The PDK used here is ASAP7 with modified .lib files: the timing, capacitance and power values were changed, while the .lef, .gds and wire RC files are unchanged. All results below are for the modified .lib, and differ from what the original PDK gives.

[src/rtl/nvm_burst_reader.sv]
// Burst reader: fetches consecutive NVM words and streams each one out bit-serially
// over a valid/ready link, with wait-state tolerant reads and sink backpressure.
module nvm_burst_reader #(
  parameter  int DATA_W    = 8,
  parameter  int ADDR_W    = 8,
  parameter  int MAX_BURST = 16,
  parameter  int LSB_FIRST = 0,
  localparam int LEN_W     = $clog2(MAX_BURST + 1)
) (
  input  logic              clk_i,
  input  logic              rst_i,
  input  logic              start_i,
  input  logic [ADDR_W-1:0] start_addr_i,
  input  logic [LEN_W-1:0]  burst_len_i,
  output logic              busy_o,
  output logic              nvm_rd_o,
  output logic [ADDR_W-1:0] nvm_addr_o,
  input  logic              nvm_valid_i,
  input  logic [DATA_W-1:0] nvm_data_i,
  output logic              ser_out_o,
  output logic              ser_valid_o,
  input  logic              ser_ready_i,
  output logic              ser_last_o,
  output logic              burst_last_o,
  output logic              done_o
);

  localparam int CNT_W = $clog2(DATA_W);

  typedef enum logic [1:0] {S_IDLE, S_REQ, S_SHIFT, S_DONE} state_e;

  state_e             state_q, state_d;
  logic [ADDR_W-1:0]  addr_q, addr_d;
  logic [LEN_W-1:0]   len_q, len_d;
  logic [DATA_W-1:0]  shreg_q, shreg_d;
  logic [CNT_W-1:0]   bit_cnt_q, bit_cnt_d;

  logic [LEN_W-1:0]   len_clamped;
  logic               word_end;

  assign len_clamped = (burst_len_i > LEN_W'(MAX_BURST)) ? LEN_W'(MAX_BURST) : burst_len_i;
  assign word_end    = (bit_cnt_q == CNT_W'(DATA_W - 1));

  always_comb begin
    // NOTE: every next-state signal gets its hold value first, so no path leaves one unassigned (no latches).
    state_d   = state_q;
    addr_d    = addr_q;
    len_d     = len_q;
    shreg_d   = shreg_q;
    bit_cnt_d = bit_cnt_q;

    unique case (state_q)
      S_IDLE: begin
        if (start_i) begin
          addr_d    = start_addr_i;
          len_d     = len_clamped;
          bit_cnt_d = '0;
          state_d   = (len_clamped == '0) ? S_DONE : S_REQ;
        end
      end

      S_REQ: begin
        if (nvm_valid_i) begin
          shreg_d   = nvm_data_i;
          bit_cnt_d = '0;
          state_d   = S_SHIFT;
        end
      end

      S_SHIFT: begin
        if (ser_ready_i) begin
          if (LSB_FIRST != 0) shreg_d = {1'b0, shreg_q[DATA_W-1:1]};
          else                shreg_d = {shreg_q[DATA_W-2:0], 1'b0};

          if (word_end) begin
            bit_cnt_d = '0;
            len_d     = len_q - LEN_W'(1);
            // Another word is pending: re-arm the read at the next (wrapping) address.
            if (len_q > LEN_W'(1)) begin
              addr_d  = addr_q + ADDR_W'(1);
              state_d = S_REQ;
            end else begin
              state_d = S_DONE;
            end
          end else begin
            bit_cnt_d = bit_cnt_q + CNT_W'(1);
          end
        end
      end

      S_DONE: state_d = S_IDLE;

      default: state_d = S_IDLE;
    endcase
  end

  always_ff @(posedge clk_i) begin
    // NOTE: sequential state uses non-blocking assignments so every register samples pre-edge values.
    if (rst_i) begin
      state_q   <= S_IDLE;
      addr_q    <= '0;
      len_q     <= '0;
      shreg_q   <= '0;
      bit_cnt_q <= '0;
    end else begin
      state_q   <= state_d;
      addr_q    <= addr_d;
      len_q     <= len_d;
      shreg_q   <= shreg_d;
      bit_cnt_q <= bit_cnt_d;
    end
  end

  // All outputs decode registered state, so they are glitch-free and zero out of reset.
  assign busy_o       = (state_q != S_IDLE);
  assign nvm_rd_o     = (state_q == S_REQ);
  assign nvm_addr_o   = addr_q;
  assign ser_valid_o  = (state_q == S_SHIFT);
  assign ser_out_o    = (LSB_FIRST != 0) ? shreg_q[0] : shreg_q[DATA_W-1];
  assign ser_last_o   = (state_q == S_SHIFT) && word_end;
  assign burst_last_o = ser_last_o && (len_q == LEN_W'(1));
  assign done_o       = (state_q == S_DONE);

endmodule

[config.mk]
export PLATFORM = asap7
export DESIGN_NAME = nvm_burst_reader
export DESIGN_NICKNAME = d
export VERILOG_FILES = /design/src/rtl/nvm_burst_reader.sv
export SDC_FILE = /design/constraint.sdc
export NUM_CORES = 1
export LEC_CHECK = 0
export ABC_AREA = 1
export ABC_CLOCK_PERIOD_IN_PS = 283
export BC_NLDM_LIB_FILES = /design/modified/asap7sc7p5t_AO_RVT_FF_nldm_211120.lib /design/modified/asap7sc7p5t_INVBUF_RVT_FF_nldm_220122.lib /design/modified/asap7sc7p5t_OA_RVT_FF_nldm_211120.lib /design/modified/asap7sc7p5t_SIMPLE_RVT_FF_nldm_211120.lib /design/modified/asap7sc7p5t_SEQ_RVT_FF_nldm_220123.lib
export BUFFER_PORTS_ARGS = -buffer_cell BUFx4_ASAP7_75t_R
export CORE_ASPECT_RATIO = 1.2
export CORE_UTILIZATION = 55
export CORNER = BC
export CTS_BUF_LIST = BUFx16f_ASAP7_75t_R
export DETAILED_ROUTE_END_ITERATION = 12
export PLACE_DENSITY = 0.93
export SETUP_SLACK_MARGIN = 20.0
export SLEW_MARGIN = 40
export SYNTH_ARGS = -nofsm -noshare
export SYNTH_HDL_FRONTEND = slang
export SYNTH_SLANG_ARGS = --single-unit
[constraint.sdc]
# times in ps, capacitances in fF
create_clock -name clk_i -period 283 [get_ports clk_i]
set_input_delay 56.6 -clock clk_i [delete_from_list [all_inputs] [get_ports clk_i]]
set_output_delay 56.6 -clock clk_i [all_outputs]
set_load 5 [all_outputs]
[asap7_excerpts/config.mk]
# From asap7/config.mk (excerpt)
# The design's config.mk overrides what is set with ?=.
export DONT_USE_CELLS          = *x1p*_ASAP7* *xp*_ASAP7*
export DONT_USE_CELLS          += SDF* ICG*
export IO_PLACER_H             ?= M4
export IO_PLACER_V             ?= M5
export MIN_ROUTING_LAYER       ?= M2
export MIN_CLK_ROUTING_LAYER   ?= M4
export MAX_ROUTING_LAYER       ?= M7
[asap7_excerpts/tech.lef]
# From asap7/lef/asap7_tech_1x_201209.lef (excerpt)
LAYER M1
  TYPE ROUTING ;
  DIRECTION VERTICAL ;
  PITCH 0.036 ;
  WIDTH 0.018 ;
END M1
LAYER M2
  TYPE ROUTING ;
  DIRECTION HORIZONTAL ;
  WIDTH 0.018 ;
  PITCH 0.045 0.036 ;
END M2
LAYER M3
  TYPE ROUTING ;
  DIRECTION VERTICAL ;
  PITCH 0.036 ;
  WIDTH 0.018 ;
END M3
LAYER M4
  TYPE ROUTING ;
  DIRECTION HORIZONTAL ;
  PITCH 0.048 ;
  WIDTH 0.024 ;
END M4
LAYER M5
  TYPE ROUTING ;
  DIRECTION VERTICAL ;
  PITCH 0.048 ;
  WIDTH 0.024 ;
END M5
LAYER M6
  TYPE ROUTING ;
  DIRECTION HORIZONTAL ;
  PITCH 0.064 ;
  WIDTH 0.032 ;
END M6
LAYER M7
  TYPE ROUTING ;
  DIRECTION VERTICAL ;
  PITCH 0.064 ;
  WIDTH 0.032 ;
  TYPE ROUTING ;
  DIRECTION VERTICAL ;
END M7
# From asap7/lef/asap7sc7p5t_28_R_1x_220121a.lef (excerpt)
SITE asap7sc7p5t
  CLASS CORE ;
  SIZE 0.054 BY 0.270 ;
END asap7sc7p5t
[asap7_excerpts/setRC.tcl]
# From asap7/setRC.tcl (excerpt)
# Resistance in kohm and capacitance in fF, per um of wire. Final timing uses extracted values instead.
set_layer_rc -layer M2 -resistance 4.62311E-02 -capacitance 1.84542E-01
set_layer_rc -layer M3 -resistance 3.63251E-02 -capacitance 1.53955E-01
set_layer_rc -layer M4 -resistance 2.03083E-02 -capacitance 1.89434E-01
set_layer_rc -layer M5 -resistance 1.93005E-02 -capacitance 1.71593E-01
set_layer_rc -layer M6 -resistance 1.18619E-02 -capacitance 1.76146E-01
set_layer_rc -layer M7 -resistance 1.25311E-02 -capacitance 1.47030E-01
set_wire_rc -signal -resistance 3.23151E-02 -capacitance 1.73323E-01
set_wire_rc -clock -resistance 5.13971E-02 -capacitance 1.44549E-01
[asap7_excerpts/modified/cells.lib]
/* Modified .lib (not the original ASAP7 values) */
/* An excerpt, not the whole library; the values are the modified ones that the flow read. It holds,
   for a selection of cell families, the type with the most instances after synthesis. Some cells of
   the worst setup path after layout are included. Delay tables are given for some arcs of that
   path, cut to the rows and columns near its slews and loads. Further tables are examples, with
   their first few index points only. All files have the units and conditions of the first.
   Everything else is left out. */
/* /design/modified/asap7sc7p5t_AO_RVT_FF_nldm_211120.lib (modified) */
library (asap7sc7p5t_AO_RVT_FF_nldm_211120) {
  delay_model : table_lookup;
  capacitive_load_unit (1,ff);
  leakage_power_unit : "1pW";
  time_unit : "1ps";
  voltage_unit : "1V";
  nom_voltage : 0.77;
  lu_table_template (delay_template_7x7_x1) {
    variable_1 : input_net_transition;
    variable_2 : total_output_net_capacitance;
  }
  power_lut_template (power_template_7x7_x1) {
    variable_1 : input_transition_time;
    variable_2 : total_output_net_capacitance;
  }
  cell (AOI21x1_ASAP7_75t_R) {
    area : 0.11664;
    leakage_power () {
      value : 81.6005;
    }
    pin (Y) {
      direction : output;
      function : "(!A1 * !B) + (!A2 * !B)";
      max_capacitance : 23.04;
      timing () {
        related_pin : "A1";
        timing_sense : negative_unate;
        timing_type : combinational;
        cell_rise (delay_template_7x7_x1) {
          index_1 ("5, 10, 20");
          index_2 ("0.36, 0.72, 1.44");
          values ( \
            "5.66973, 6.65415, 8.52981", \
            "6.56293, 7.6573, 9.56545", \
            "7.78497, 9.04509, 11.2948" \
          );
        }
      }
      internal_power () {
        related_pin : "B";
        when : "(!A1 * !A2)";
        rise_power (power_template_7x7_x1) {
          index_1 ("5, 10");
          index_2 ("0.36, 0.72, 1.44");
          values ( \
            "0.204624, 0.207637, 0.210768", \
            "0.20118, 0.202852, 0.2058" \
          );
        }
      }
    }
    pin (A1) {
      direction : input;
      capacitance : 1.09102;
      rise_capacitance : 1.07649;
      fall_capacitance : 1.09102;
    }
    pin (A2) {
      direction : input;
      capacitance : 0.958998;
      rise_capacitance : 0.958179;
      fall_capacitance : 0.958998;
    }
    pin (B) {
      direction : input;
      capacitance : 1.09263;
      rise_capacitance : 1.09263;
      fall_capacitance : 1.09043;
    }
  }
}
/* /design/modified/asap7sc7p5t_INVBUF_RVT_FF_nldm_220122.lib (modified) */
library (asap7sc7p5t_INVBUF_RVT_FF_nldm_211120) {
  lu_table_template (delay_template_7x7_x1) {
    variable_1 : input_net_transition;
    variable_2 : total_output_net_capacitance;
  }
  cell (BUFx2_ASAP7_75t_R) {
    area : 0.0729;
    leakage_power () {
      value : 77.411;
    }
    pin (Y) {
      direction : output;
      function : "A";
      max_capacitance : 92.16;
    }
    pin (A) {
      direction : input;
      capacitance : 0.594353;
      rise_capacitance : 0.594353;
      fall_capacitance : 0.594007;
    }
  }
  cell (BUFx6f_ASAP7_75t_R) {
    area : 0.1458;
    pin (Y) {
      direction : output;
      function : "A";
      max_capacitance : 184.32;
      timing () {
        related_pin : "A";
        timing_sense : positive_unate;
        timing_type : combinational;
        cell_rise (delay_template_7x7_x1) {
          index_1 ("20, 40");
          index_2 ("2.88, 5.76, 11.52");
          values ( \
            "24.3117, 27.0302, 31.6803", \
            "29.8341, 32.6287, 37.3954" \
          );
        }
      }
    }
    pin (A) {
      direction : input;
      capacitance : 1.37315;
      rise_capacitance : 1.37315;
      fall_capacitance : 1.36951;
    }
  }
  cell (INVx1_ASAP7_75t_R) {
    area : 0.04374;
    leakage_power () {
      value : 30.6592;
    }
    pin (Y) {
      direction : output;
      function : "!A";
      max_capacitance : 46.08;
    }
    pin (A) {
      direction : input;
      capacitance : 0.656367;
      rise_capacitance : 0.656331;
      fall_capacitance : 0.656367;
    }
  }
  cell (INVx3_ASAP7_75t_R) {
    area : 0.0729;
    pin (Y) {
      direction : output;
      function : "!A";
      max_capacitance : 92.16;
      timing () {
        related_pin : "A";
        timing_sense : negative_unate;
        timing_type : combinational;
        cell_fall (delay_template_7x7_x1) {
          index_1 ("10, 20, 40");
          index_2 ("5.76, 11.52");
          values ( \
            "9.80884, 14.6442", \
            "12.6106, 18.2163", \
            "16.2005, 23.6703" \
          );
        }
      }
    }
    pin (A) {
      direction : input;
      capacitance : 1.88107;
      rise_capacitance : 1.88032;
      fall_capacitance : 1.88107;
    }
  }
}
/* /design/modified/asap7sc7p5t_OA_RVT_FF_nldm_211120.lib (modified) */
library (asap7sc7p5t_OA_RVT_FF_nldm_211120) {
  lu_table_template (delay_template_7x7_x1) {
    variable_1 : input_net_transition;
    variable_2 : total_output_net_capacitance;
  }
  cell (OA21x2_ASAP7_75t_R) {
    area : 0.10206;
    leakage_power () {
      value : 95.8983;
    }
    pin (Y) {
      direction : output;
      function : "(A1 * B) + (A2 * B)";
      max_capacitance : 92.16;
      timing () {
        related_pin : "A1";
        timing_sense : positive_unate;
        timing_type : combinational;
        cell_rise (delay_template_7x7_x1) {
          index_1 ("5, 10");
          index_2 ("1.44, 2.88, 5.76");
          values ( \
            "22.8811, 26.5833, 32.9247", \
            "25.0192, 28.7222, 35.0587" \
          );
        }
      }
    }
    pin (A1) {
      direction : input;
      capacitance : 0.469951;
      rise_capacitance : 0.463691;
      fall_capacitance : 0.469951;
    }
    pin (A2) {
      direction : input;
      capacitance : 0.492852;
      rise_capacitance : 0.492852;
      fall_capacitance : 0.4928;
    }
    pin (B) {
      direction : input;
      capacitance : 0.483604;
      rise_capacitance : 0.483604;
      fall_capacitance : 0.478232;
    }
  }
}
/* /design/modified/asap7sc7p5t_SIMPLE_RVT_FF_nldm_211120.lib (modified) */
library (asap7sc7p5t_SIMPLE_RVT_FF_nldm_250407) {
  lu_table_template (delay_template_7x7) {
    variable_1 : input_net_transition;
    variable_2 : total_output_net_capacitance;
  }
  power_lut_template (power_template_7x7) {
    variable_1 : input_transition_time;
    variable_2 : total_output_net_capacitance;
  }
  cell (AND2x2_ASAP7_75t_R) {
    area : 0.08748;
    cell_leakage_power : 114.237;
    leakage_power () {
      value : 114.237;
    }
    pin (Y) {
      direction : output;
      function : "(A * B)";
      max_capacitance : 92.16;
    }
    pin (A) {
      direction : input;
      capacitance : 0.616424;
      rise_capacitance : 0.616424;
      fall_capacitance : 0.604117;
    }
    pin (B) {
      direction : input;
      capacitance : 0.628942;
      rise_capacitance : 0.627992;
      fall_capacitance : 0.628942;
    }
  }
  cell (AND4x1_ASAP7_75t_R) {
    area : 0.10206;
    pin (Y) {
      direction : output;
      function : "(A * B * C * D)";
      max_capacitance : 46.08;
      timing () {
        related_pin : "A";
        timing_sense : positive_unate;
        timing_type : combinational;
        cell_rise (delay_template_7x7) {
          index_1 ("10, 20");
          index_2 ("1.44, 2.88");
          values ( \
            "32.0755, 38.791", \
            "35.6591, 42.3543" \
          );
        }
      }
    }
    pin (A) {
      direction : input;
      capacitance : 0.716773;
      rise_capacitance : 0.715463;
      fall_capacitance : 0.716773;
    }
    pin (B) {
      direction : input;
      capacitance : 0.669106;
      rise_capacitance : 0.669106;
      fall_capacitance : 0.657614;
    }
    pin (C) {
      direction : input;
      capacitance : 0.667201;
      rise_capacitance : 0.667201;
      fall_capacitance : 0.654689;
    }
    pin (D) {
      direction : input;
      capacitance : 0.686761;
      rise_capacitance : 0.686761;
      fall_capacitance : 0.673454;
    }
  }
  cell (NAND2x1_ASAP7_75t_R) {
    area : 0.08748;
    cell_leakage_power : 59.8787;
    leakage_power () {
      value : 59.8787;
    }
    pin (Y) {
      direction : output;
      function : "(!A) + (!B)";
      max_capacitance : 46.08;
      timing () {
        related_pin : "A";
        timing_sense : negative_unate;
        timing_type : combinational;
        cell_rise (delay_template_7x7) {
          index_1 ("5, 10, 20");
          index_2 ("0.72, 1.44");
          values ( \
            "9.77122, 12.2941", \
            "11.8364, 14.3743", \
            "15.4908, 18.5105" \
          );
        }
      }
    }
    pin (A) {
      direction : input;
      capacitance : 0.852394;
      rise_capacitance : 0.852394;
      fall_capacitance : 0.825795;
    }
    pin (B) {
      direction : input;
      capacitance : 0.853634;
      rise_capacitance : 0.852363;
      fall_capacitance : 0.853634;
    }
  }
  cell (NOR2x1_ASAP7_75t_R) {
    area : 0.08748;
    cell_leakage_power : 49.5427;
    leakage_power () {
      value : 49.5427;
    }
    pin (Y) {
      direction : output;
      function : "(!A * !B)";
      max_capacitance : 46.08;
      internal_power () {
        related_pin : "B";
        rise_power (power_template_7x7) {
          index_1 ("5, 10, 20");
          index_2 ("0.72, 1.44");
          values ( \
            "0.442911, 0.453146", \
            "0.43153, 0.440019", \
            "0.429519, 0.433826" \
          );
        }
      }
    }
    pin (A) {
      direction : input;
      capacitance : 0.838869;
      rise_capacitance : 0.810618;
      fall_capacitance : 0.838869;
    }
    pin (B) {
      direction : input;
      capacitance : 0.850226;
      rise_capacitance : 0.850226;
      fall_capacitance : 0.848717;
    }
  }
  cell (NOR3x2_ASAP7_75t_R) {
    area : 0.2916;
    pin (Y) {
      direction : output;
      function : "(!A * !B * !C)";
      max_capacitance : 92.16;
      timing () {
        related_pin : "A";
        timing_sense : negative_unate;
        timing_type : combinational;
        cell_rise (delay_template_7x7) {
          index_1 ("10, 20");
          index_2 ("1.44, 2.88");
          values ( \
            "10.5564, 13.2285", \
            "12.7759, 16.2833" \
          );
        }
      }
    }
    pin (A) {
      direction : input;
      capacitance : 2.23336;
      rise_capacitance : 2.23336;
      fall_capacitance : 2.22526;
    }
    pin (B) {
      direction : input;
      capacitance : 2.18329;
      rise_capacitance : 2.10694;
      fall_capacitance : 2.18329;
    }
    pin (C) {
      direction : input;
      capacitance : 2.02655;
      rise_capacitance : 1.94419;
      fall_capacitance : 2.02655;
    }
  }
  cell (XOR2x2_ASAP7_75t_R) {
    area : 0.16038;
    cell_leakage_power : 137.216;
    leakage_power () {
      value : 137.216;
    }
    pin (Y) {
      direction : output;
      function : "(A * !B) + (!A * B)";
      max_capacitance : 92.16;
      timing () {
        related_pin : "A";
        timing_sense : non_unate;
        timing_type : combinational;
        cell_rise (delay_template_7x7) {
          index_1 ("5, 10, 20");
          index_2 ("1.44, 2.88, 5.76");
          values ( \
            "37.3187, 41.4953, 48.6052", \
            "39.6893, 43.8726, 50.981", \
            "43.812, 47.9988, 55.1116" \
          );
        }
      }
    }
    pin (A) {
      direction : input;
      capacitance : 0.836494;
      rise_capacitance : 0.771724;
      fall_capacitance : 0.836494;
    }
    pin (B) {
      direction : input;
      capacitance : 0.908662;
      rise_capacitance : 0.908662;
      fall_capacitance : 0.903168;
    }
  }
}
/* /design/modified/asap7sc7p5t_SEQ_RVT_FF_nldm_220123.lib (modified) */
library (asap7sc7p5t_SEQ_RVT_FF_nldm_220123) {
  lu_table_template (delay_template_7x7) {
    variable_1 : input_net_transition;
    variable_2 : total_output_net_capacitance;
  }
  power_lut_template (passive_power_template_7x1) {
    variable_1 : input_transition_time;
  }
  cell (DFFHQNx1_ASAP7_75t_R) {
    area : 0.2916;
    leakage_power () {
      value : 140.149;
    }
    pin (QN) {
      direction : output;
      function : "IQN";
      max_capacitance : 46.08;
      timing () {
        related_pin : "CLK";
        timing_sense : non_unate;
        timing_type : rising_edge;
        cell_rise (delay_template_7x7) {
          index_1 ("10, 20");
          index_2 ("0.72, 1.44, 2.88");
          values ( \
            "52.9917, 57.929, 66.1083", \
            "56.8376, 61.8375, 70.006" \
          );
        }
      }
    }
    pin (CLK) {
      direction : input;
      capacitance : 0.428048;
      rise_capacitance : 0.424308;
      fall_capacitance : 0.428048;
      internal_power () {
        when : "(!D * !QN)";
        fall_power (passive_power_template_7x1) {
          index_1 ("5, 10");
          values ( \
            "0.459861, 0.456149" \
          );
        }
      }
    }
    pin (D) {
      direction : input;
      capacitance : 0.509507;
      rise_capacitance : 0.509507;
      fall_capacitance : 0.50779;
    }
    ff (IQN,IQNN) {
      clocked_on : "CLK";
      next_state : "!D";
    }
  }
}
(results with the modified .lib)
# Use of the excerpt's cells after synthesis
# synth_cells_by_type
cell	count	total_area_um2
INVx1	31	1.356
AOI21x1	29	3.383
NOR2x1	29	2.537
DFFHQNx1	26	7.582
NAND2x1	23	2.012
OA21x2	9	0.919
AND2x2	7	0.612
BUFx2	5	0.364
XOR2x2	3	0.481
BUFx6f	2	0.292
AND4x1	1	0.102
types not in the excerpt (14)	48	5.570
all cells	213	25.209

# Worst setup path after layout, arc by arc
# Extracted parasitics: loads include the wires, and delays are computed at the effective capacitance, not at the whole load.
# layout_launch
path_type	reg-to-output
launch_clk_at_ps	46.5
# layout_arcs
cell	pins	edge_in_out	wire_delay_in_ps	input_transition_ps	load_fF	cell_delay_ps	t_out_ps
DFFHQNx1	CLK -> QN	rise -> rise	0.0	13.5	2.07	62.8	109.4
INVx2	A -> Y	rise -> fall	0.1	31.9	2.51	11.5	121.0
NOR2x2	B -> Y	fall -> rise	0.2	14.6	3.93	15.8	136.9
INVx3	A -> Y	rise -> fall	0.4	25.2	6.13	13.8	151.0
NOR3x2	A -> Y	fall -> rise	0.4	17.8	2.04	13.6	165.1
AND4x1	A -> Y	rise -> rise	0.3	19.7	1.62	36.3	201.6
BUFx6f	A -> Y	rise -> rise	0.2	22.5	5.17	26.9	228.8
# layout_path_end
arrival_ps	229.3
t_required_ps	226.4
path_slack_ps	-2.9

(results with the modified .lib)
==> metrics.csv <==
metric;value;unit
RR Endpoint;nvm_addr_o[6];
Core Region;44.5;sq um
Hold Crit Depth;4;
# port buffers;40;
Die Wd;8.18;um
post-route cell area;35.0;sq um
H-tree levels;1;
clk slew on worst S/H paths;13;ps
RePlAce Congestion;0.500;
DR vias;2082;
cell family with most CP delay;simple AND/OR/NAND/NOR gates;
Final Skew;1.77;ps
Mapped Cells;213;
status;finished with violations;
reg2reg start;state_q[1];
Final Util;0.787;
synthesis-to-finish area growth;38.8;%
setup ws final;-2.94;ps
DRC Markers;0;
Post-synth top cells;INVx1 (31), AOI21x1 (29), NOR2x1 (29), DFFHQNx1 (26), NAND2x1 (23);
Max Cap Viol;0;
Hold Slack;42.1;ps
Post-DP HPWL;346;um
vias in the first global route;1976;
worst reg-to-reg setup slack;20;ps
Pins Over Slew Limit;0;
Layout Nets;306;
Tmin final;286;ps
post-synth net total;239;
critical path class;reg2out;
CTS sink cnt;26;
RSZ-0062 raised after global routing;yes;
setup TNS;-2.94;ps
I/O pins;41;
Worst R2R Path Depth;9;
CTS root buf;BUFx16f;
Tot GR Track Use;0.0836;
cts bufs inserted;3;
detailed-route wire length;550;um
Worst path depth;6;
die footprint;77.0;sq um
Avg Cell Area, Syn;0.118;sq um
Worst EP required;226;ps
Die Span Y;9.42;um
top_reg_cell synth;DFFHQNx1;
worst rel slew slack;0.739;
crit start category;register;
WHS Endpoint;len_q[0];
CTS tree;built;
share of post-route cells with drive strength above 1;0.391;
largest net degree at the start of global routing;27;
CP bufs+invs;3;
DP Area;30.6;sq um
First DRT Iteration DRCs;60;
Overflow after GRT;0;
endpoint class of the critical path;primary output;
Synth cell types;25;
pwr dens;26600;nW/um^2
hold path startpoint;burst_len_i[0];
ys async rst share;0;
Max Buffers Root-to-Sink;2;
diode count;0;
Worst Path Arrival;229;ps
Critical Path Max Stage Delay;63;ps
Initial Util;0.567;
Slowest-stage cell, CP;DFFHQNx1;
1st-pass router iterations;2;
most frequent cell after synthesis;INVx1;
synth top area cells;DFFHQNx1 (30%), AOI21x1 (13%), NOR2x1 (10%), NAND2x1 (8.0%), AO21x1 (6.6%);
Ys Warns;1;
Worst-Margin Slew;83.7;ps
post-route antenna net violation count;0;
final setup violation count;1;
worst skew pair latency;47;ps
VDD IR-drop max;6.70;mV
register area share after synthesis;0.301;
worst hold path type;in2reg;
part of the cycle the worst path needs;1.01;
pre-CTS setup slack;20.0;ps
first-pass GRT wire length;833;um
WL/cell;1.65;um
area leader, netlist;DFFHQNx1;
failing checks;setup timing;
Cell Area, Synth;25.2;sq um
post-synthesis register bit count;26;
FMAX;3500;MHz
std cell rows;27;
Hold Fails Final Rpt;0;
cell chain of the critical path;INVx2 -> NOR2x2 -> INVx3 -> NOR3x2 -> AND4x1 -> BUFx6f;
crit path max fanout;3;
leak pwr;20.4;nW
Vias per Instance;6.25;
area share of the largest cell type after synthesis;0.301;
report_power, final:
part | leakage [nW] | internal (mW) | total [mW] | switching (mW)
logic | 15.6 | 0.247 | 0.637 | 0.390
clock network | 0.886 | 0.0602 | 0.106 | 0.0459
registers | 3.94 | 0.145 | 0.189 | 0.0443
total | 20.4 | 0.452 | 0.932 | 0.480
cell usage in the layout, fill, tap and decap left out, types with 7 or more instances in the layout:
cell	instances
BUFx4	35
INVx1	29
AOI21x1	29
NOR2x1	26
DFFHQNx1	26
BUFx3	25
NAND2x1	20
AO21x1	19
OA21x2	9
BUFx6f	8
AND2x2	7
through the flow:
step                      cells  total power [mW]
after floorplan             213             0.616
after global placement      303             0.685
after detailed placement    303             0.690
after CTS                   318             0.856
after global routing        333             0.970
final                       333             0.932
final cells by class:
class                           instances  area, sq um
Clock inverter                          1       0.0437
Tap cell                               54         1.57
Clock buffer                            3        0.962
Multi-Input combinational cell        147         16.1
Inverter                               33         1.55
Sequential cell                        26         7.58
Timing Repair Buffer                   69         7.19
Fill cell                             185         9.49
worst reg2reg max path, stage delays in order, from the launching register on:
cell,delay [ps]
DFFHQNx1,64
BUFx3,41
NAND2x2,20
INVx2,8
AOI22x1,16
NAND2x2,20
NOR2x2,28
BUFx3,31
AOI21x1,7
AOI211x1,10
worst max path at each step:
stage	slack, ps	endpoint	startpoint
after floorplan	21	shreg_q[1]	state_q[1]
after global placement	21	ser_last_o	state_q[0]
after detailed placement	20	ser_last_o	state_q[0]
after CTS	-3	burst_last_o	state_q[0]
after global routing	-10	burst_last_o	state_q[0]
final	-3	burst_last_o	state_q[0]
sequential cells by signal, summed over array words and instances (netlist names):
signal	cells
nvm_addr_o	8
shreg_q	8
len_q	5
bit_cnt_q	3
state_q	2
timing repair:
action,CTS,global route
gates resized for setup,12,14
hold buffers,0,0
setup endpoints to repair,7,14
cloned,2,1
pin swaps,3,10
setup buffers,11,15
cells by family (layout without fill, tap and decap cells):
logic type	count (synthesis)	after routing	share of synthesized area
compound gates	73	74	0.330
buf+inv	42	106	0.0914
simple gates	68	69	0.252
flops	26	26	0.301
xor+xnor	4	4	0.0254
metal layers:
metal	wire length (um)	share of wire	global-route usage	vias up
M1	-	-	-	828
M2	186	0.34	0.157	1099
M3	294	0.53	0.190	130
M4	49	0.089	0.0291	25
M5	19	0.035	0.0260	0
M6	0	0	0	0
M7	0	0	0	-
Note: power is estimated with default switching activity, not from simulation.
